### src/rtl/uart_axi_buffer.sv
// ---------------------------------------------------------------------------
// uart_axi_buffer
//   AXI4-Lite responder sitting between the core's uart_axi_* master port and
//   the UART PHY. Holds a TX byte FIFO (drained by the serializer) and an RX
//   byte FIFO (filled by the deserializer), and exposes four registers selected
//   by addr[3:2]:
//     0 RX   : read pops the RX head byte (0 when empty)
//     1 TX   : write with wstrb[0] pushes wdata[7:0]
//     2 STAT : {overrun, irq_en, tx_full, tx_empty, rx_full, rx_nonempty}
//              read clears overrun
//     3 CTRL : write with wstrb[0]: bit0 flush TX, bit1 flush RX, bit4 irq_en
//
// Ports
//   clk, rst                        clock, synchronous active-high reset
//   uart_axi_aw*/w*/b*              AXI4-Lite write address/data/response
//   uart_axi_ar*/r*                 AXI4-Lite read address/data
//   tx_data, tx_valid, tx_ready     TX FIFO head to serializer (pop on hs)
//   rx_data, rx_valid               RX byte strobe from deserializer
//   irq                             registered level interrupt
// ---------------------------------------------------------------------------
module uart_axi_buffer #(
    parameter int unsigned DEPTH_LOG2 = 4,
    parameter int unsigned ADDR_WIDTH = 32
) (
    input  logic                  clk,
    input  logic                  rst,

    input  logic [ADDR_WIDTH-1:0] uart_axi_awaddr,
    input  logic                  uart_axi_awvalid,
    output logic                  uart_axi_awready,
    input  logic [31:0]           uart_axi_wdata,
    input  logic [3:0]            uart_axi_wstrb,
    input  logic                  uart_axi_wvalid,
    output logic                  uart_axi_wready,
    output logic [1:0]            uart_axi_bresp,
    output logic                  uart_axi_bvalid,
    input  logic                  uart_axi_bready,

    input  logic [ADDR_WIDTH-1:0] uart_axi_araddr,
    input  logic                  uart_axi_arvalid,
    output logic                  uart_axi_arready,
    output logic [31:0]           uart_axi_rdata,
    output logic [1:0]            uart_axi_rresp,
    output logic                  uart_axi_rvalid,
    input  logic                  uart_axi_rready,

    output logic [7:0]            tx_data,
    output logic                  tx_valid,
    input  logic                  tx_ready,
    input  logic [7:0]            rx_data,
    input  logic                  rx_valid,

    output logic                  irq
);

    localparam int unsigned DEPTH = 2 ** DEPTH_LOG2;
    localparam int unsigned PW    = DEPTH_LOG2;
    localparam int unsigned CW    = DEPTH_LOG2 + 1;
    localparam logic [CW-1:0] FULL_COUNT = CW'(DEPTH);

    localparam logic [1:0] SEL_RX   = 2'd0;
    localparam logic [1:0] SEL_TX   = 2'd1;
    localparam logic [1:0] SEL_STAT = 2'd2;
    localparam logic [1:0] SEL_CTRL = 2'd3;

    localparam logic [0:0] W_IDLE = 1'b0;
    localparam logic [0:0] W_RESP = 1'b1;
    localparam logic [0:0] R_IDLE = 1'b0;
    localparam logic [0:0] R_DATA = 1'b1;

    // ------------------------------------------------------------------
    // State
    // ------------------------------------------------------------------
    // r_active keeps every ready low while rst is held and for the reset
    // cycle itself, so readies rise only the cycle after rst falls.
    logic            r_active;

    logic [0:0]      r_wstate;
    logic            r_aw_got;
    logic            r_w_got;
    logic [1:0]      r_aw_sel;
    logic [7:0]      r_wdata;
    logic            r_wstrb0;

    logic [0:0]      r_rstate;
    logic [31:0]     r_rdata;

    logic [7:0]      r_tx_mem [DEPTH];
    logic [PW-1:0]   r_tx_wptr;
    logic [PW-1:0]   r_tx_rptr;
    logic [CW-1:0]   r_tx_count;

    logic [7:0]      r_rx_mem [DEPTH];
    logic [PW-1:0]   r_rx_wptr;
    logic [PW-1:0]   r_rx_rptr;
    logic [CW-1:0]   r_rx_count;

    logic            r_overrun;
    logic            r_irq_en;
    logic            r_irq;

    // ------------------------------------------------------------------
    // Combinational signals
    // ------------------------------------------------------------------
    logic            w_aw_hs;
    logic            w_w_hs;
    logic            w_wr_fire;
    logic [1:0]      w_wr_sel;
    logic [7:0]      w_wr_data;
    logic            w_wr_strb0;

    logic            w_ar_hs;
    logic [1:0]      w_rd_sel;
    logic [31:0]     w_rdata_d;

    logic            w_tx_empty;
    logic            w_tx_full;
    logic            w_rx_empty;
    logic            w_rx_full;

    logic            w_tx_push;
    logic            w_tx_push_ok;
    logic            w_tx_pop;
    logic            w_tx_flush;
    logic            w_rx_push_ok;
    logic            w_rx_pop;
    logic            w_rx_flush;
    logic            w_ctrl_wr;
    logic            w_stat_rd;

    logic [CW-1:0]   w_tx_count_d;
    logic [CW-1:0]   w_rx_count_d;
    logic            w_overrun_d;
    logic            w_irq_en_d;
    logic            w_irq_d;

    logic            w_unused;

    assign w_tx_empty = (r_tx_count == '0);
    assign w_tx_full  = (r_tx_count == FULL_COUNT);
    assign w_rx_empty = (r_rx_count == '0);
    assign w_rx_full  = (r_rx_count == FULL_COUNT);

    // ------------------------------------------------------------------
    // Write channel
    // ------------------------------------------------------------------
    assign uart_axi_awready = r_active && (r_wstate == W_IDLE) && !r_aw_got;
    assign uart_axi_wready  = r_active && (r_wstate == W_IDLE) && !r_w_got;
    assign uart_axi_bvalid  = (r_wstate == W_RESP);
    assign uart_axi_bresp   = 2'b00;

    assign w_aw_hs = uart_axi_awvalid && uart_axi_awready;
    assign w_w_hs  = uart_axi_wvalid && uart_axi_wready;

    // Ready is low once a beat is latched, so a latched value and a live
    // handshake never coexist; pick whichever one exists.
    assign w_wr_sel   = r_aw_got ? r_aw_sel : uart_axi_awaddr[3:2];
    assign w_wr_data  = r_w_got ? r_wdata : uart_axi_wdata[7:0];
    assign w_wr_strb0 = r_w_got ? r_wstrb0 : uart_axi_wstrb[0];

    assign w_wr_fire = (r_wstate == W_IDLE) && (r_aw_got || w_aw_hs) && (r_w_got || w_w_hs);

    always_ff @(posedge clk) begin
        if (rst) begin
            r_active <= 1'b0;
            r_wstate <= W_IDLE;
            r_aw_got <= 1'b0;
            r_w_got  <= 1'b0;
            r_aw_sel <= 2'b00;
            r_wdata  <= 8'h00;
            r_wstrb0 <= 1'b0;
        end else begin
            r_active <= 1'b1;
            if (r_wstate == W_IDLE) begin
                if (w_wr_fire) begin
                    r_wstate <= W_RESP;
                    r_aw_got <= 1'b0;
                    r_w_got  <= 1'b0;
                end else begin
                    if (w_aw_hs) begin
                        r_aw_got <= 1'b1;
                        r_aw_sel <= uart_axi_awaddr[3:2];
                    end
                    if (w_w_hs) begin
                        r_w_got  <= 1'b1;
                        r_wdata  <= uart_axi_wdata[7:0];
                        r_wstrb0 <= uart_axi_wstrb[0];
                    end
                end
            end else if (uart_axi_bready) begin
                r_wstate <= W_IDLE;
            end
        end
    end

    // ------------------------------------------------------------------
    // Read channel
    // ------------------------------------------------------------------
    assign uart_axi_arready = r_active && (r_rstate == R_IDLE);
    assign uart_axi_rvalid  = (r_rstate == R_DATA);
    assign uart_axi_rdata   = r_rdata;
    assign uart_axi_rresp   = 2'b00;

    assign w_ar_hs  = uart_axi_arvalid && uart_axi_arready;
    assign w_rd_sel = uart_axi_araddr[3:2];

    always_comb begin
        w_rdata_d = 32'h0;
        unique case (w_rd_sel)
            SEL_RX:   w_rdata_d = w_rx_empty ? 32'h0 : {24'h0, r_rx_mem[r_rx_rptr]};
            SEL_STAT: w_rdata_d = {26'h0, r_overrun, r_irq_en, w_tx_full, w_tx_empty,
                                   w_rx_full, !w_rx_empty};
            default:  w_rdata_d = 32'h0;
        endcase
    end

    always_ff @(posedge clk) begin
        if (rst) begin
            r_rstate <= R_IDLE;
            r_rdata  <= 32'h0;
        end else if (r_rstate == R_IDLE) begin
            if (w_ar_hs) begin
                r_rstate <= R_DATA;
                r_rdata  <= w_rdata_d;
            end
        end else if (uart_axi_rready) begin
            r_rstate <= R_IDLE;
        end
    end

    // ------------------------------------------------------------------
    // Register side effects
    // ------------------------------------------------------------------
    assign w_tx_push    = w_wr_fire && (w_wr_sel == SEL_TX) && w_wr_strb0;
    assign w_tx_push_ok = w_tx_push && !w_tx_full;
    assign w_tx_pop     = !w_tx_empty && tx_ready;

    assign w_ctrl_wr  = w_wr_fire && (w_wr_sel == SEL_CTRL) && w_wr_strb0;
    assign w_tx_flush = w_ctrl_wr && w_wr_data[0];
    assign w_rx_flush = w_ctrl_wr && w_wr_data[1];

    // A full RX FIFO drops the byte even when a read pops it the same cycle.
    assign w_rx_push_ok = rx_valid && !w_rx_full;
    assign w_rx_pop     = w_ar_hs && (w_rd_sel == SEL_RX) && !w_rx_empty;
    assign w_stat_rd    = w_ar_hs && (w_rd_sel == SEL_STAT);

    // Setting overrun wins over a same-cycle STAT read clear.
    assign w_overrun_d = (r_overrun && !w_stat_rd) || (w_tx_push && w_tx_full) ||
                         (rx_valid && w_rx_full);
    assign w_irq_en_d  = w_ctrl_wr ? w_wr_data[4] : r_irq_en;

    always_comb begin
        w_tx_count_d = r_tx_count;
        if (w_tx_flush) begin
            w_tx_count_d = '0;
        end else if (w_tx_push_ok && !w_tx_pop) begin
            w_tx_count_d = r_tx_count + CW'(1);
        end else if (!w_tx_push_ok && w_tx_pop) begin
            w_tx_count_d = r_tx_count - CW'(1);
        end
    end

    always_comb begin
        w_rx_count_d = r_rx_count;
        if (w_rx_flush) begin
            w_rx_count_d = '0;
        end else if (w_rx_push_ok && !w_rx_pop) begin
            w_rx_count_d = r_rx_count + CW'(1);
        end else if (!w_rx_push_ok && w_rx_pop) begin
            w_rx_count_d = r_rx_count - CW'(1);
        end
    end

    // irq is registered from next-state values so it tracks the FIFOs
    // without an extra cycle of lag.
    assign w_irq_d = w_irq_en_d && ((w_rx_count_d != '0) || (w_tx_count_d == '0));

    // ------------------------------------------------------------------
    // FIFO storage (no reset; validity is tracked by the counters)
    // ------------------------------------------------------------------
    always_ff @(posedge clk) begin
        if (w_tx_push_ok) begin
            r_tx_mem[r_tx_wptr] <= w_wr_data;
        end
        if (w_rx_push_ok) begin
            r_rx_mem[r_rx_wptr] <= rx_data;
        end
    end

    always_ff @(posedge clk) begin
        if (rst) begin
            r_tx_wptr  <= '0;
            r_tx_rptr  <= '0;
            r_tx_count <= '0;
            r_rx_wptr  <= '0;
            r_rx_rptr  <= '0;
            r_rx_count <= '0;
            r_overrun  <= 1'b0;
            r_irq_en   <= 1'b0;
            r_irq      <= 1'b0;
        end else begin
            r_tx_count <= w_tx_count_d;
            r_rx_count <= w_rx_count_d;
            r_overrun  <= w_overrun_d;
            r_irq_en   <= w_irq_en_d;
            r_irq      <= w_irq_d;

            if (w_tx_flush) begin
                r_tx_wptr <= '0;
                r_tx_rptr <= '0;
            end else begin
                if (w_tx_push_ok) r_tx_wptr <= r_tx_wptr + PW'(1);
                if (w_tx_pop)     r_tx_rptr <= r_tx_rptr + PW'(1);
            end

            if (w_rx_flush) begin
                r_rx_wptr <= '0;
                r_rx_rptr <= '0;
            end else begin
                if (w_rx_push_ok) r_rx_wptr <= r_rx_wptr + PW'(1);
                if (w_rx_pop)     r_rx_rptr <= r_rx_rptr + PW'(1);
            end
        end
    end

    assign tx_data  = r_tx_mem[r_tx_rptr];
    assign tx_valid = !w_tx_empty;
    assign irq      = r_irq;

    // Address and data bits outside the decoded fields are intentionally ignored.
    assign w_unused = ^{uart_axi_awaddr[ADDR_WIDTH-1:4], uart_axi_awaddr[1:0],
                        uart_axi_araddr[ADDR_WIDTH-1:4], uart_axi_araddr[1:0],
                        uart_axi_wdata[31:8], uart_axi_wstrb[3:1]};

endmodule

### config.mk
export PLATFORM = ihp-sg13g2
export DESIGN_NAME = uart_axi_buffer
export DESIGN_NICKNAME = d
export VERILOG_FILES = /design/src/rtl/uart_axi_buffer.sv
export SDC_FILE = /design/constraint.sdc
export NUM_CORES = 1
export LEC_CHECK = 0
export ABC_AREA = 1
export BUFFER_PORTS_ARGS = -buffer_cell sg13g2_buf_2
export CELL_PAD_IN_SITES_DETAIL_PLACEMENT = 0
export CELL_PAD_IN_SITES_GLOBAL_PLACEMENT = 2
export CORE_ASPECT_RATIO = 1.1
export CORE_MARGIN = 22
export CORE_UTILIZATION = 40
export DETAILED_ROUTE_END_ITERATION = 8
export PLACE_DENSITY_LB_ADDON = 0.08
export SETUP_SLACK_MARGIN = 0.5
export SYNTH_ARGS = -nofsm -noshare
export SYNTH_HDL_FRONTEND = slang
export SYNTH_SLANG_ARGS = --single-unit
### constraint.sdc
create_clock -name clk -period 4.05 [get_ports clk]
set_clock_uncertainty 0.2 [all_clocks]
set_input_delay 0.405 -clock clk [delete_from_list [all_inputs] [get_ports clk]]
set_output_delay 0.405 -clock clk [all_outputs]
set_load 0.02 [all_outputs]
# Yosys cells after proc, flatten, opt, wreduce, memory -nomap -nowiden
# Memory sizes are Yosys's and may differ from the RTL's. A register that Yosys moved wholly into a read port is not among the register bits.
# Index checks and enable logic that the tools add are counted.
word_totals:
  reg_bits: 77
  latchBits: 0
  ramBits: 256
  romBits: 0
  inputBits: 117
  output_inout_bits: 51
  word_cells: 126
  n_memories: 2
classes:
  n_addsub: 8
  mul: 0
  div_mod_pow: 0
  magnitude_cmp: 0
  eq_ne: 5
  shifts: 0
  n_mux: 31
  n_bitwise: 3
  reduce_logical: 59
memory_table:
  columns: ["memory", "depth", "word_bits", "rd", "rd_ports_with_merged_regs", "write_ports", "line_no", "rtl"]
  rows:
  - ["r_rx_mem", 16, 8, 1, 1, 1, "93", "logic [7:0] r_rx_mem [DEPTH];"]
  - ["r_tx_mem", 16, 8, 1, 1, 1, "88", "logic [7:0] r_tx_mem [DEPTH];"]
op_table:
  columns: ["operator", "n"]
  rows:
  - ["$mux W5", 6]
  - ["$logic_and A1 B1 Y1", 29]
  - ["$mux W1", 17]
  - ["$add A4 B1 Y4 const B", 4]
  - ["$mux W4", 4]
  - ["$mux W8", 2]
  - ["$pmux W8 S2", 1]
  - ["$logic_not A5 Y1", 3]
  - ["$logic_not A1 Y1", 11]
  - ["$add A5 B1 Y5 const B", 2]
  - ["$eq A5 B5 Y1 const B", 2]
  - ["$sub A5 B1 Y5 const B", 2]
  - ["$reduce_and A2 Y1", 3]
  - ["$reduce_and A3 Y1", 2]
  - ["$logic_or A1 B1 Y1", 5]
  - ["$reduce_bool A5 Y1", 1]
  - ["$eq A2 B2 Y1 const B", 2]
  - ["$reduce_bool A2 Y1", 2]
  - ["$reduce_or A2 Y1", 2]
  - ["$not A1 Y1", 3]
  - ["$eq A2 B1 Y1 const B", 1]
  - ["$logic_not A2 Y1", 1]
  - ["$mux W2", 1]

# Depth between registers and ports, before layout
# Gate-level depths: netlist of run 1.
logic_depth:
  ltp_word: 18
  depth_mapped: 17
  depth_no_buf: 16

# Worst setup path after synthesis of run 1
# No wires, ideal clock.
synth_path:
  kind: "input -> register"
  startpoint: "in uart_axi_awvalid"
  endpoint: "mem r_tx_mem[11][2]"
  setup_time_ps: 126
  arrival_time_ps: 1463
  required_ps: 3724
  setup_slack_ps: 2261
  path_stages: 12
  n_path_buf: 2
  cell_sequence: "inv_1 o21ai_1 nand3_1 nor2b_2 nand2_2 buf_8 nor2_2 nand2_2 nor2_2 buf_8 nand2_1 o21ai_1"
synth_via:
  elab_chain_cells: 9
synth_rtl:
  columns: ["item", "line_no", "rtl"]
  rows:
  - ["start, declared", "29", "input logic uart_axi_awvalid,"]
  - ["$logic_and A1 B1 Y1", "152", "assign w_aw_hs = uart_axi_awvalid && uart_axi_awready;"]
  - ["$logic_or A1 B1 Y1", "161", "assign w_wr_fire = (r_wstate == W_IDLE) && (r_aw_got || w_aw_hs) && (r_w_got || w_w_hs);"]
  - ["$logic_and A1 B1 Y1 (2 in series)", "161", null]
  - ["$logic_and A1 B1 Y1 (2 in series)", "234", "assign w_tx_push = w_wr_fire && (w_wr_sel == SEL_TX) && w_wr_strb0;"]
  - ["$logic_and A1 B1 Y1", "235", "assign w_tx_push_ok = w_tx_push && !w_tx_full;"]
  - ["$mux W1", "282", "if (w_tx_push_ok) begin"]
  - ["$mux W1 (not written as such)", "283", "r_tx_mem[r_tx_wptr] <= w_wr_data;"]
  - ["end, declared", "88", null]
# No other way between the ends.

==> results of run 1 <==
## final cells by class
cell class	count	area, um^2
flip-flops and latches	317	15530
tie cells	345	2504
clock buffers	50	2050
inverters	185	1018
multi-input cells	1178	10080
repair buffers	227	1751
fillers	4254	36610
## worst min-delay path, delay by kind of cell, from the launching register on
family / cells / cell delay [ns]
compound gates: 1 / 0.04
flops: 1 / 0.17
simple gates: 1 / 0.04
## cells in the mapped netlist, drive strengths merged
library cell / instances
xnor2: 6
tielo: 1
nor2b: 11
nor3: 23
inv: 185
dfrbpq: 317
o21ai: 391
nand2b: 20
a22oi: 10
nor2: 72
and2: 5
nand4: 3
nand3: 131
a21oi: 164
xor2: 1
buf: 163
tiehi: 1
nand2: 340
a21o: 1
## how the worst max path moves through the flow
stage and end:
2_1_floorplan r_tx_mem[11][2], 3_3_place_gp r_tx_mem[3][0], 3_5_place_dp r_tx_mem[3][1], 4_1_cts tx_data[4], 5_1_grt tx_data[4], 6_report tx_data[4]
## through the flow
step                      utilization, %  setup slack [ns]  total power (W)
final                              47.36             1.368         0.007704
after global routing               47.36             1.087         0.007976
after CTS                          47.36             1.263         0.007760
after detailed placement           44.38             1.583         0.005226
after global placement             44.38             1.598         0.005220
after floorplan                        -             2.261         0.004998
## logic make-up after synthesis
group                     Yosys count
and+or+nand+nor                   605
AOI/OAI and AO/OA                 566
buffers and inverters             348
DFF                               317
xor gates and xnor gates            7
other                               2
## state kept, by name (all words and copies together), names as in the netlist, named ones only
name and cells:
irq 1, r_active 1, r_aw_got 1, r_aw_sel 2, r_irq_en 1, r_overrun 1
r_rx_count 5, r_rx_mem 128, r_rx_rptr 4, r_rx_wptr 4, r_tx_count 5, r_tx_mem 128
r_tx_rptr 4, r_tx_wptr 4, r_w_got 1, r_wdata 8, r_wstrb0 1, uart_axi_bvalid 1
uart_axi_rdata 8, uart_axi_rvalid 1
## layer usage
metal / routed length (um) / vias to the layer above / global-route usage, %
Metal3: 22240 / 136 / 11.09
Metal4: 1021 / 0 / 0
Metal1: - / 6853 / -
Metal2: 32360 / 5650 / 20.38
Metal5: 0 / - / 0
## repair_timing
item / CTS / global route
hold buffers: 1 / 0
setup endpoints to repair: 0 / 0
endpoints found under the hold margin: 1 / 0
## report_power, final
group	total [W]	internal, W	switching (W)
clock network	0.00252	0.00161	0.000907
logic	0.000656	0.000206	0.000450
registers	0.00453	0.00447	0.0000580
==> results.md, run 1 <==
- XOR/XNOR Fraction of Synth Area: 0.3622%
- Stages on the worst setup path: 11
- Most frequent cells in the layout: o21ai_1 (391), nand2_1 (337), dfrbpq_1 (317), tiehi (317), inv_1 (181)
- Final setup TNS: 0 ns
- Share of the synthesized area in the top cell type: 55.36%
- Worst endpoint required time: 3.44 ns
- GRT Residual Overflow: 0
- Reg2reg path depth: 13
- Max-fanout violation count: 0
- Fin area: 32,930 um^2
- CTS tree: done
- Worst hold endpoint: r_rx_mem[8][3]
- Core ar.: 69,540 um^2
- Post-synthesis mux area share: 0%
- Max_slew headroom: 77.16%
- Clock latency on the worst-skew pair: 0.31 ns
- Min-delay worst type: flip-flop to flip-flop
- Post CTS Setup Buffer Count: 0
- Setup CP Type: flip-flop to output port
- Cells after synthesis: 1,845
- Crit path max-delay family: buffers and inverters
- Die Wd: 296.5 um
- Worst-path clk slew: 0.03 ns
- Yosys reg bits: 317
- Crit path max-delay cell type: dfrbpq_1
- Max IR drop VDD: 0.005567 V
- # placed instances: 2,251
- Dpl cell area: 30,860 um^2
- Nature of the critical path endpoint: output port
- Yosys cell types: 28
- Post-synthesis sequential area ratio: 55.36%
- Synth area leader: dfrbpq_1
- Fin Hold WS: 0.08550 ns
- Final wirelength: 55,620 um
- Crit path DAT: 2.08 ns
- Syn avg cell area: 15.20 um^2
- ANT nets after route: 0
- Pre-antenna DRT Iters: 4
- Max stage delay on crit path: 0.21 ns
- Maximum root-to-sink buffer count: 3
- FF-to-FF End: r_tx_mem[9][2]
- Initial antenna violation count: 0
- Clk root buf: buf_8
- Port Buf Inserts: 52
- Leading cell type in the layout, fill and taps excluded: o21ai_1
- # DRC: 0
- Post-Syn Area: 28,050 um^2
- Final setup violation count: 0
- Max H-tree Level: 3
- RSZ-0062 raised after global routing: no
- R2r startpoint: r_active
- Hold Vio Cnt, Final: 0
- Synthesis Warnings: 1
- Compound-Gate Fraction of Synth Area: 18.38%
- PwrDens: 234.0 nW/um^2
- Worst Tran Pin Value: 0.5728 ns
- Global-route usage over all layers: 7.605%
- Area growth, synth to finish: 17.39%
- CP dominant cell by count: buf_1
- Pins Over Slew Limit: 0
- Status: complete, no violations
- Top cells by area, synth: dfrbpq_1 (55%), o21ai_1 (13%), nand2_1 (8.7%), a21oi_1 (5.3%), nand3_1 (4.2%)
- Hold Path Depth: 2
- Cts repair resizes: 0
- CTS Buf Count: 49
- CP bufs+invs: 6
- Hold path startpoint: r_rx_mem[8][3]
- Detailed Route Iter0 Violations: 441
- Max Cap Violations: 0
- Count of non-filler cells in the finished layout: 2,302
- Reg2reg setup slack: 1.78 ns
- Die Area: 95,400 um^2
- Total number of vias: 12,640
- Crit Path Max Fanout: 8
- Simple-gate area share of the yosys netlist: 17.18%
- Initial Utilization: 40.34%
- First-pass GRT wire length: 85,230 um
- Minimum clock period: 2.682 ns
- Startpoint types: flip-flop
- Routed length per instance: 24.16 um
- Fmax: 0.3729 GHz
- Drt via density: 5.490
- Die Height: 321.8 um
- Row count: 73
- Fin crit share: 66.21%
- HPWL Detailed: 43,010 um
- Nets: 2,420
- Sink Count: 317
- Antenna cells: 0
- Pin count of the biggest net entering global routing: 9
- P_leak: 2405 nW
- Largest family of logic cells by synthesized area: compound AO/OA/AOI/OAI gates
- Vias in the first global route: 12,690
- I/O pin count: 168
- # Taps: 0
- RePlAce Congestion: 0.4912
- Share of layout cells above drive strength 1: 5.300%
- Cells along the critical path: inv_1, buf_1, buf_1, buf_1, buf_1, a21oi_1, o21ai_1, nand3_1, nand3_1, o21ai_1, buf_2
No activity file was read; power rests on OpenSTA's default activity.
==> inputs of run 2 (changes only) <==
--- a/config.mk
+++ b/config.mk
@@ -5,13 +5,13 @@
 export SDC_FILE = /design/constraint.sdc
 export NUM_CORES = 1
 export LEC_CHECK = 0
-export ABC_AREA = 1
+export ABC_AREA = 0
 export BUFFER_PORTS_ARGS = -buffer_cell sg13g2_buf_2
 export CELL_PAD_IN_SITES_DETAIL_PLACEMENT = 0
 export CELL_PAD_IN_SITES_GLOBAL_PLACEMENT = 2
 export CORE_ASPECT_RATIO = 1.1
 export CORE_MARGIN = 22
-export CORE_UTILIZATION = 40
+export CORE_UTILIZATION = 39
 export DETAILED_ROUTE_END_ITERATION = 8
 export PLACE_DENSITY_LB_ADDON = 0.08
 export SETUP_SLACK_MARGIN = 0.5
==> constraint.sdc (replaced) <==
create_clock -name clk -period 2.2 [get_ports clk]
set_clock_uncertainty 0.2 [all_clocks]
set_input_delay 0.22 -clock clk [delete_from_list [all_inputs] [get_ports clk]]
set_output_delay 0.22 -clock clk [all_outputs]
set_load 0.02 [all_outputs]
==> run 2 against run 1 <==
  * Critical path depth is 6 lower
  * Register-to-register slack worse by 1.2 ns
  * Area after synthesis is 1.0% lower
  * Synthesized cell count is 32% lower
  * Clock power is 84% higher
  * Utilization is 0.12 points higher
  * Sequential power is 86% higher
  * Global-route usage is 0.85 points lower
  * Die area is 1.3% higher
  * Largest cell class unchanged
  * Largest power group unchanged
==> results.md, run 2 <==
- Status: complete, no violations (unchanged)
- Setup CP Type: flip-flop to output port (unchanged)
- Min-delay worst type: input port to flip-flop (was flip-flop to flip-flop)
- Post-Syn Area: 27,760 um^2 (was 28,050 um^2)
- PwrDens: 432.7 nW/um^2 (was 234.0 nW/um^2)
- DR WL Metal3: 20,750 um (was 22,240 um)
- Max Cap Violations: 0 (unchanged)
- Fin Hold WS: 0.04056 ns (was 0.08550 ns)
- Hold Vio Cnt, Final: 0 (unchanged)
- Detailed Route Iter0 Violations: 309 (was 441)
- Yosys cell types: 37 (was 28)
- Syn avg cell area: 22.17 um^2 (was 15.20 um^2)
- Clock latency on the worst-skew pair: 0.31 ns (about the same)
- Clk root buf: buf_8 (unchanged)
- Global-route usage over all layers: 6.759% (was 7.605%)
- Register Area: 15,540 um^2 (was 15,530 um^2)
- Highest metal used: Metal5 (was Metal4)
- Cells after synthesis: 1,252 (was 1,845)
- Nature of the critical path endpoint: output port (unchanged)
- Port Buf Inserts: 52 (unchanged)
- Worst endpoint required time: 1.78 ns (was 3.44 ns)
- Commonest cells post-synth: dfrbpq_1 (317), nand2_1 (171), o21ai_1 (139) (was o21ai_1 (391), nand2_1 (337), dfrbpq_1 (317))
- Crit path DAT: 1.29 ns (was 2.08 ns)
- GRT Residual Overflow: 0 (unchanged)
- Pins Over Slew Limit: 0 (unchanged)
- Max-fanout violation count: 0 (unchanged)
- Max_slew headroom: 78.77% (was 77.16%)
- RePlAce Congestion: 0.4948 (was 0.4912)
- HPWL Detailed: 36,800 um (was 43,010 um)
- # placed instances: 1,616 (was 2,251)
- Die Wd: 298.4 um (was 296.5 um)
- Regs by FF count: r_rx_mem: 128 flops, r_tx_mem: 128 flops (unchanged)
- Dpl cell area: 29,980 um^2 (was 30,860 um^2)
- Top cells by area, synth: dfrbpq_1 (56%), mux4_1 (11%), mux2_1 (8.6%), o21ai_1 (4.5%), nand2_1 (4.5%) (was dfrbpq_1 (55%), o21ai_1 (13%), nand2_1 (8.7%), a21oi_1 (5.3%), nand3_1 (4.2%))
- Compound-Gate Fraction of Synth Area: 6.562% (was 18.38%)
- CTS tree: done (unchanged)
- Initial antenna violation count: 0 (unchanged)
- P_leak: 2488 nW (was 2405 nW)
- Routed length per instance: 28.58 um (was 24.16 um)
- Sw Share: 16.94% (was 18.37%)
- Maximum root-to-sink buffer count: 3 (unchanged)
- Internal power: 0.01195 W (was 0.006287 W)
- Worst Tran Pin Value: 0.5324 ns (was 0.5728 ns)
- Net Sw Power: 0.002438 W (was 0.001415 W)
- CTS Buf Count: 49 (unchanged)
- Max H-tree Level: 3 (unchanged)
- # DRC: 0 (unchanged)
- Flop pwr share: 58.4% (was 58.8%)
- Drt via density: 5.574 (was 5.490)
- Vias in the first global route: 10,270 (was 12,690)
- Metal2 WL: 28,240 um (was 32,360 um)
- Share of the synthesized area in the top cell type: 55.95% (was 55.36%)
- Pre-antenna DRT Iters: 4 (unchanged)
- Area of the multi-input gates: 10,500 um^2 (was 10,080 um^2)
- Worst-path clk slew: 0.03 ns (about the same)
- Most frequent cells in the layout: tiehi (317), dfrbpq_1 (311), nand2_1 (169) (was o21ai_1 (391), nand2_1 (337), dfrbpq_1 (317), tiehi (317), inv_1 (181))
- Die Area: 96,620 um^2 (was 95,400 um^2)
- Synth area leader: dfrbpq_1 (unchanged)
- Area growth, synth to finish: 19.82% (was 17.39%)
- Fin crit share: 77.87%
- Fmax: 0.5838 GHz
- Crit Path Max Fanout: 4 (was 8)
- WL Metal4: 521 um (was 1021 um)
- Final setup violation count: 0 (unchanged)
- Max IR drop VDD: 0.008123 V (was 0.005567 V)
- # Taps: 0 (unchanged)
- Largest family of logic cells by synthesized area: multiplexers (was compound AO/OA/AOI/OAI gates)
- Most used flip-flop cell after synthesis: dfrbpq_1 (unchanged)
- XOR/XNOR Fraction of Synth Area: 1.307% (was 0.3622%)
- Nets: 1,851 (was 2,420)
- Pin count of the biggest net entering global routing: 9 (unchanged)
- RSZ-0062 raised after global routing: yes (was no)
- ANT nets after route: 0 (unchanged)
- Post-synthesis mux area share: 19.55% (was 0%)
- Fin area: 33,260 um^2 (was 32,930 um^2)
- Total number of vias: 9,659 (was 12,640)
- Die Height: 323.8 um (was 321.8 um)
- Final setup TNS: 0 ns (unchanged)
- Core ar.: 70,070 um^2 (was 69,540 um^2)
- I/O pin count: 168 (unchanged)
- Minimum clock period: 1.713 ns
- Simple-gate area share of the yosys netlist: 10.16% (was 17.18%)
- First-pass GRT wire length: 74,600 um (was 85,230 um)
- Antenna cells: 0 (unchanged)
- Synthesis Warnings: 1 (unchanged)
- Fill count: 3,996 (was 4,254)
- Post-synthesis sequential area ratio: 55.95% (was 55.36%)
- Yosys reg bits: 317 (unchanged)
- Sink Count: 317 (unchanged)
- Initial Utilization: 39.62% (was 40.34%)
- Row count: 73 (unchanged)
- Leading cell type in the layout, fill and taps excluded: tiehi (was o21ai_1)
- Startpoint types: flip-flop (unchanged)
- Final wirelength: 49,520 um (was 55,620 um)
- Share of layout cells above drive strength 1: 12.58% (was 5.300%)
- Core Util, Final: 47.47% (was 47.36%)
- Count of non-filler cells in the finished layout: 1,733 (was 2,302)
- Clk network pwr share: 32.2% (was 32.7%)
- Most common cell in the netlist: dfrbpq_1 (was o21ai_1)
- Combinational share of power: 9.4% (was 8.5%)
run 2: cell types whose count changed after synthesis, sizes merged, moves of 19 or more:
| cell | change |
|---|---|
| inv | -177 |
| a21oi | -127 |
| nand3 | -120 |
| mux2 | +135 |
| mux4 | +78 |
| nand2 | -156 |
| o21ai | -252 |
| nor2 | -19 |
run 2: power by group through the flow:
stage | Sequential, W | Combinational [W] | Clock, W
2_1_floorplan | 0.00841 | 0.00100 | 0
3_3_place_gp | 0.00848 | 0.00124 | 0
3_5_place_dp | 0.00848 | 0.00124 | 0
4_1_cts | 0.00841 | 0.00136 | 0.00473
5_1_grt | 0.00843 | 0.00148 | 0.00494
6_report | 0.00841 | 0.00135 | 0.00464
run 2: critical path, cell delays in order (launching register included):
cell and delay (ns):
dfrbpq_2 0.21, buf_1 0.08, buf_4 0.12, mux4_1 0.25
mux4_1 0.21, buf_2 0.11
run 2: cells by family (layout without fill, tap and decap cells):
logic type / after synthesis / after routing
XOR/XNOR: 25 / 25
AND/OR/NAND/NOR: 341 / 341
flip-flops: 317 / 317
multiplexers: 213 / 213
AO/OA/AOI/OAI: 191 / 191
buffers and inverters: 163 / 301
other: 2 / 345
run 2: layer usage:
metal   up-vias  global-route usage [%]
Metal5        -                       0
Metal4        2                       0
Metal3       64                   10.49
Metal1     5306                       -
Metal2     4287                   17.27
run 2: what timing repair did:
| item | 4_1_cts | 5_1_grt |
|---|---|---|
| hold buffers | 24 | 0 |
| setup endpoints to repair | 243 | 271 |
| setup buffers | 21 | 22 |
| endpoints found under the hold margin | 29 | 0 |
| gates resized for setup | 46 | 38 |
| pin swaps | 8 | 5 |
run 2: worst paths after layout:
check / startpoint / endpoint / slack [ns] / cells after the start
hold reg to reg: r_tx_mem[1][0] / r_tx_mem[1][0] / 0.08 / 2
setup / recovery: flip-flop / tx_data[1] / 0.49 / 5
hold / removal: rx_valid / r_rx_wptr[0] / 0.04 / 4
setup reg to reg: r_w_got / r_tx_mem[15][3] / 0.57 / 10
run 2: layout make-up:
type                       instances  area share (%)
multi-input combinational        770           31.56
sequential                       317           46.72
tie                              345           7.528
inverter                           8          0.1309
clock buffer                      50           6.164
timing repair buffer             243           7.899
run 2: metrics by stage:
step / total power, W / setup WS (ns)
floorplan: 0.009412 / 0.5718
global placement: 0.009716 / 0.1220
detailed placement: 0.009720 / 0.1030
CTS: 0.01450 / 0.4263
global route: 0.01486 / 0.3664
finish: 0.01439 / 0.4870
==> inputs of run 3 (changes only) <==
--- a/config.mk
+++ b/config.mk
@@ -11,7 +11,7 @@
 export CELL_PAD_IN_SITES_GLOBAL_PLACEMENT = 2
 export CORE_ASPECT_RATIO = 1.1
 export CORE_MARGIN = 22
-export CORE_UTILIZATION = 39
+export CORE_UTILIZATION = 40
 export DETAILED_ROUTE_END_ITERATION = 8
 export PLACE_DENSITY_LB_ADDON = 0.08
 export SETUP_SLACK_MARGIN = 0.5
==> constraint.sdc (replaced) <==
create_clock -name clk -period 1.63 [get_ports clk]
set_clock_uncertainty 0.2 [all_clocks]
set_input_delay 0.163 -clock clk [delete_from_list [all_inputs] [get_ports clk]]
set_output_delay 0.163 -clock clk [all_outputs]
set_load 0.02 [all_outputs]
==> run 3 against run 2 <==
  * The flow now finishes with violations (setup timing)
  * Sequential share of layout area is 4.2 points lower
  * Critical path depth did not move
  * Total power up 38%
  * Global-route usage up 0.42 points
  * Critical endpoint unchanged
  * Highest routed layer is now Metal4
==> results.md, run 3 (synthesis gave the netlist of run 2 again) <==
- Crit path DAT: 1.32 ns (was 1.29 ns)
- Maximum root-to-sink buffer count: 3 (unchanged)
- ANT nets after route: 0 (unchanged)
- Drt via density: 5.440 (was 5.574)
- Vias in the first global route: 10,880 (was 10,270)
- Final setup violation count: 35 (was 0)
- Pre-antenna DRT Iters: 4 (unchanged)
- Max_slew headroom: 86.82% (was 78.77%)
- Routed length per instance: 27.59 um (was 28.58 um)
- Max-fanout violation count: 0 (unchanged)
- Startpoint types: flip-flop (unchanged)
- Nature of the critical path endpoint: output port (unchanged)
- GR peak layer: Metal2 (unchanged)
- Minimum clock period: 1.681 ns
- Max IR drop VDD: 0.009004 V (was 0.008123 V)
- Fill count: 3,645 (was 3,996)
- Die Wd: 295.2 um (was 298.4 um)
- Pins Over Slew Limit: 0 (unchanged)
- Metal2 Use GR: 18.91% (was 17.27%)
- # DRC: 0 (unchanged)
- Port Buf Inserts: 52 (unchanged)
- Fmax: 0.5949 GHz
- Fin area: 36,530 um^2 (was 33,260 um^2)
- Leading cell type in the layout, fill and taps excluded: tiehi (unchanged)
- PwrDens: 542.1 nW/um^2 (was 432.7 nW/um^2)
- RSZ-0062 raised after global routing: yes (unchanged)
- Detailed Route Iter0 Violations: 401 (was 309)
- Hold Vio Cnt, Final: 0 (unchanged)
- Grt Metal4 use: 0.1085% (was 0%)
- P_leak: 2256 nW (was 2488 nW)
- Failing checks: setup timing
- Final wirelength: 51,400 um (was 49,520 um)
- Core ar.: 68,320 um^2 (was 70,070 um^2)
- Worst-path clk slew: 0.03 ns (about the same)
- Pin count of the biggest net entering global routing: 9 (unchanged)
- GRT Metal3 Usage: 10.51% (was 10.49%)
- Antenna cells: 0 (unchanged)
- CTS tree: done (unchanged)
- Worst endpoint required time: 1.27 ns (was 1.78 ns)
- RePlAce Congestion: 0.4617 (was 0.4948)
- Clock latency on the worst-skew pair: 0.32 ns (was 0.31 ns)
- GRT Residual Overflow: 0 (unchanged)
- Setup CP Type: flip-flop to output port (unchanged)
- Regs by FF count: r_rx_mem: 128 flops, r_tx_mem: 128 flops (unchanged)
- Row count: 72 (was 73)
- # Taps: 0 (unchanged)
- Initial Utilization: 40.63% (was 39.62%)
- I/O pin count: 168 (unchanged)
- Area growth, synth to finish: 31.61% (was 19.82%)
- Die Area: 94,540 um^2 (was 96,620 um^2)
- Worst Tran Pin Value: 0.3305 ns (was 0.5324 ns)
- Sink Count: 317 (unchanged)
- Initial antenna violation count: 0 (unchanged)
- Die Height: 320.3 um (was 323.8 um)
- First-pass GRT wire length: 77,850 um (was 74,600 um)
- Share of layout cells above drive strength 1: 24.91% (was 12.58%)
- Reg2reg setup slack: -0.03 ns (was 0.57 ns)
- Global-route usage over all layers: 7.175% (was 6.759%)
- Final setup TNS: -0.4124 ns (was 0 ns)
- HPWL Detailed: 37,200 um (was 36,800 um)
- Dpl cell area: 30,980 um^2 (was 29,980 um^2)
- Max Cap Violations: 0 (unchanged)
- Total number of vias: 10,130 (was 9,659)
- Crit Path Max Fanout: 7 (was 4)
- Status: finished, violations left (was complete, no violations)
- Pwr Total: 0.01980 W (was 0.01439 W)
- Clk root buf: buf_8 (unchanged)
- Most frequent cells in the layout: tiehi (317), dfrbpq_1 (305), o21ai_1 (139) (was tiehi (317), dfrbpq_1 (311), nand2_1 (169))
- CTS Buf Count: 49 (unchanged)
- Setup ws final: -0.05098 ns (was 0.4870 ns)
- Max H-tree Level: 3 (unchanged)
- Fin crit share: 103.1%
- Nets: 1,981 (was 1,851)
- Min-delay worst type: input port to flip-flop (unchanged)
run 3: cell count changes in the layout (fill, tap and decap cells not counted), sizes merged:
| cell | change |
|---|---|
| buf | +125 |
| dlygate4sd3 | +5 |
run 3: report_power, final:
| part | switching, W | total, W | internal (W) |
|---|---|---|---|
| logic | 0.000979 | 0.00222 | 0.00124 |
| registers | 0.000167 | 0.0113 | 0.0112 |
| clock network | 0.00225 | 0.00626 | 0.00400 |
run 3: per-stage QoR:
stage               worst slack, ns  instances  utilization [%]  hold WS, ns
CTS                         -0.1058       1838            52.42     0.003506
finish                     -0.05098       1863            53.47      0.03200
floorplan                    0.1286       1595                -      0.06205
global route                -0.1513       1863            53.47      0.01212
detailed placement         -0.05748       1664            45.35      0.07599
global placement           -0.04930       1664            45.35      0.07135
run 3: worst paths after layout:
check	end	cells past startpoint	start
min reg2reg	r_tx_mem[14][6]	2	r_tx_mem[14][6]
min	r_wdata[3]	3	rst
max reg2reg	r_tx_mem[9][7]	10	r_active
max	tx_data[1]	5	flip-flop
run 3: layout make-up:
class,instances,area (um^2),share of cell area [%]
clock buffer,50,2050,5.612
tie,345,2504,6.854
timing repair buffer,373,5285,14.47
sequential,317,15550,42.57
inverter,8,50.80,0.1391
multi-input combinational,770,11090,30.36
run 3: layer usage:
layer | vias up | wire length, um
Metal3 | 58 | 20150
Metal1 | 5580 | -
Metal5 | - | 0
Metal4 | 0 | 416
Metal2 | 4496 | 30840
run 3: repair_timing:
| item | 4_1_cts | 5_1_grt |
|---|---|---|
| setup buffers | 95 | 25 |
| cloned | 0 | 0 |
| endpoints found under the hold margin | 82 | 0 |
| setup endpoints to repair | 322 | 326 |
| pin swaps | 62 | 51 |
| gates resized for setup | 234 | 92 |
| hold buffers | 29 | 0 |
run 3: critical path, stage by stage, from the launching register on:
cell and delay (ns):
dfrbpq_1 0.18, buf_8 0.10, buf_4 0.14, mux4_1 0.24, mux4_1 0.21, buf_2 0.11
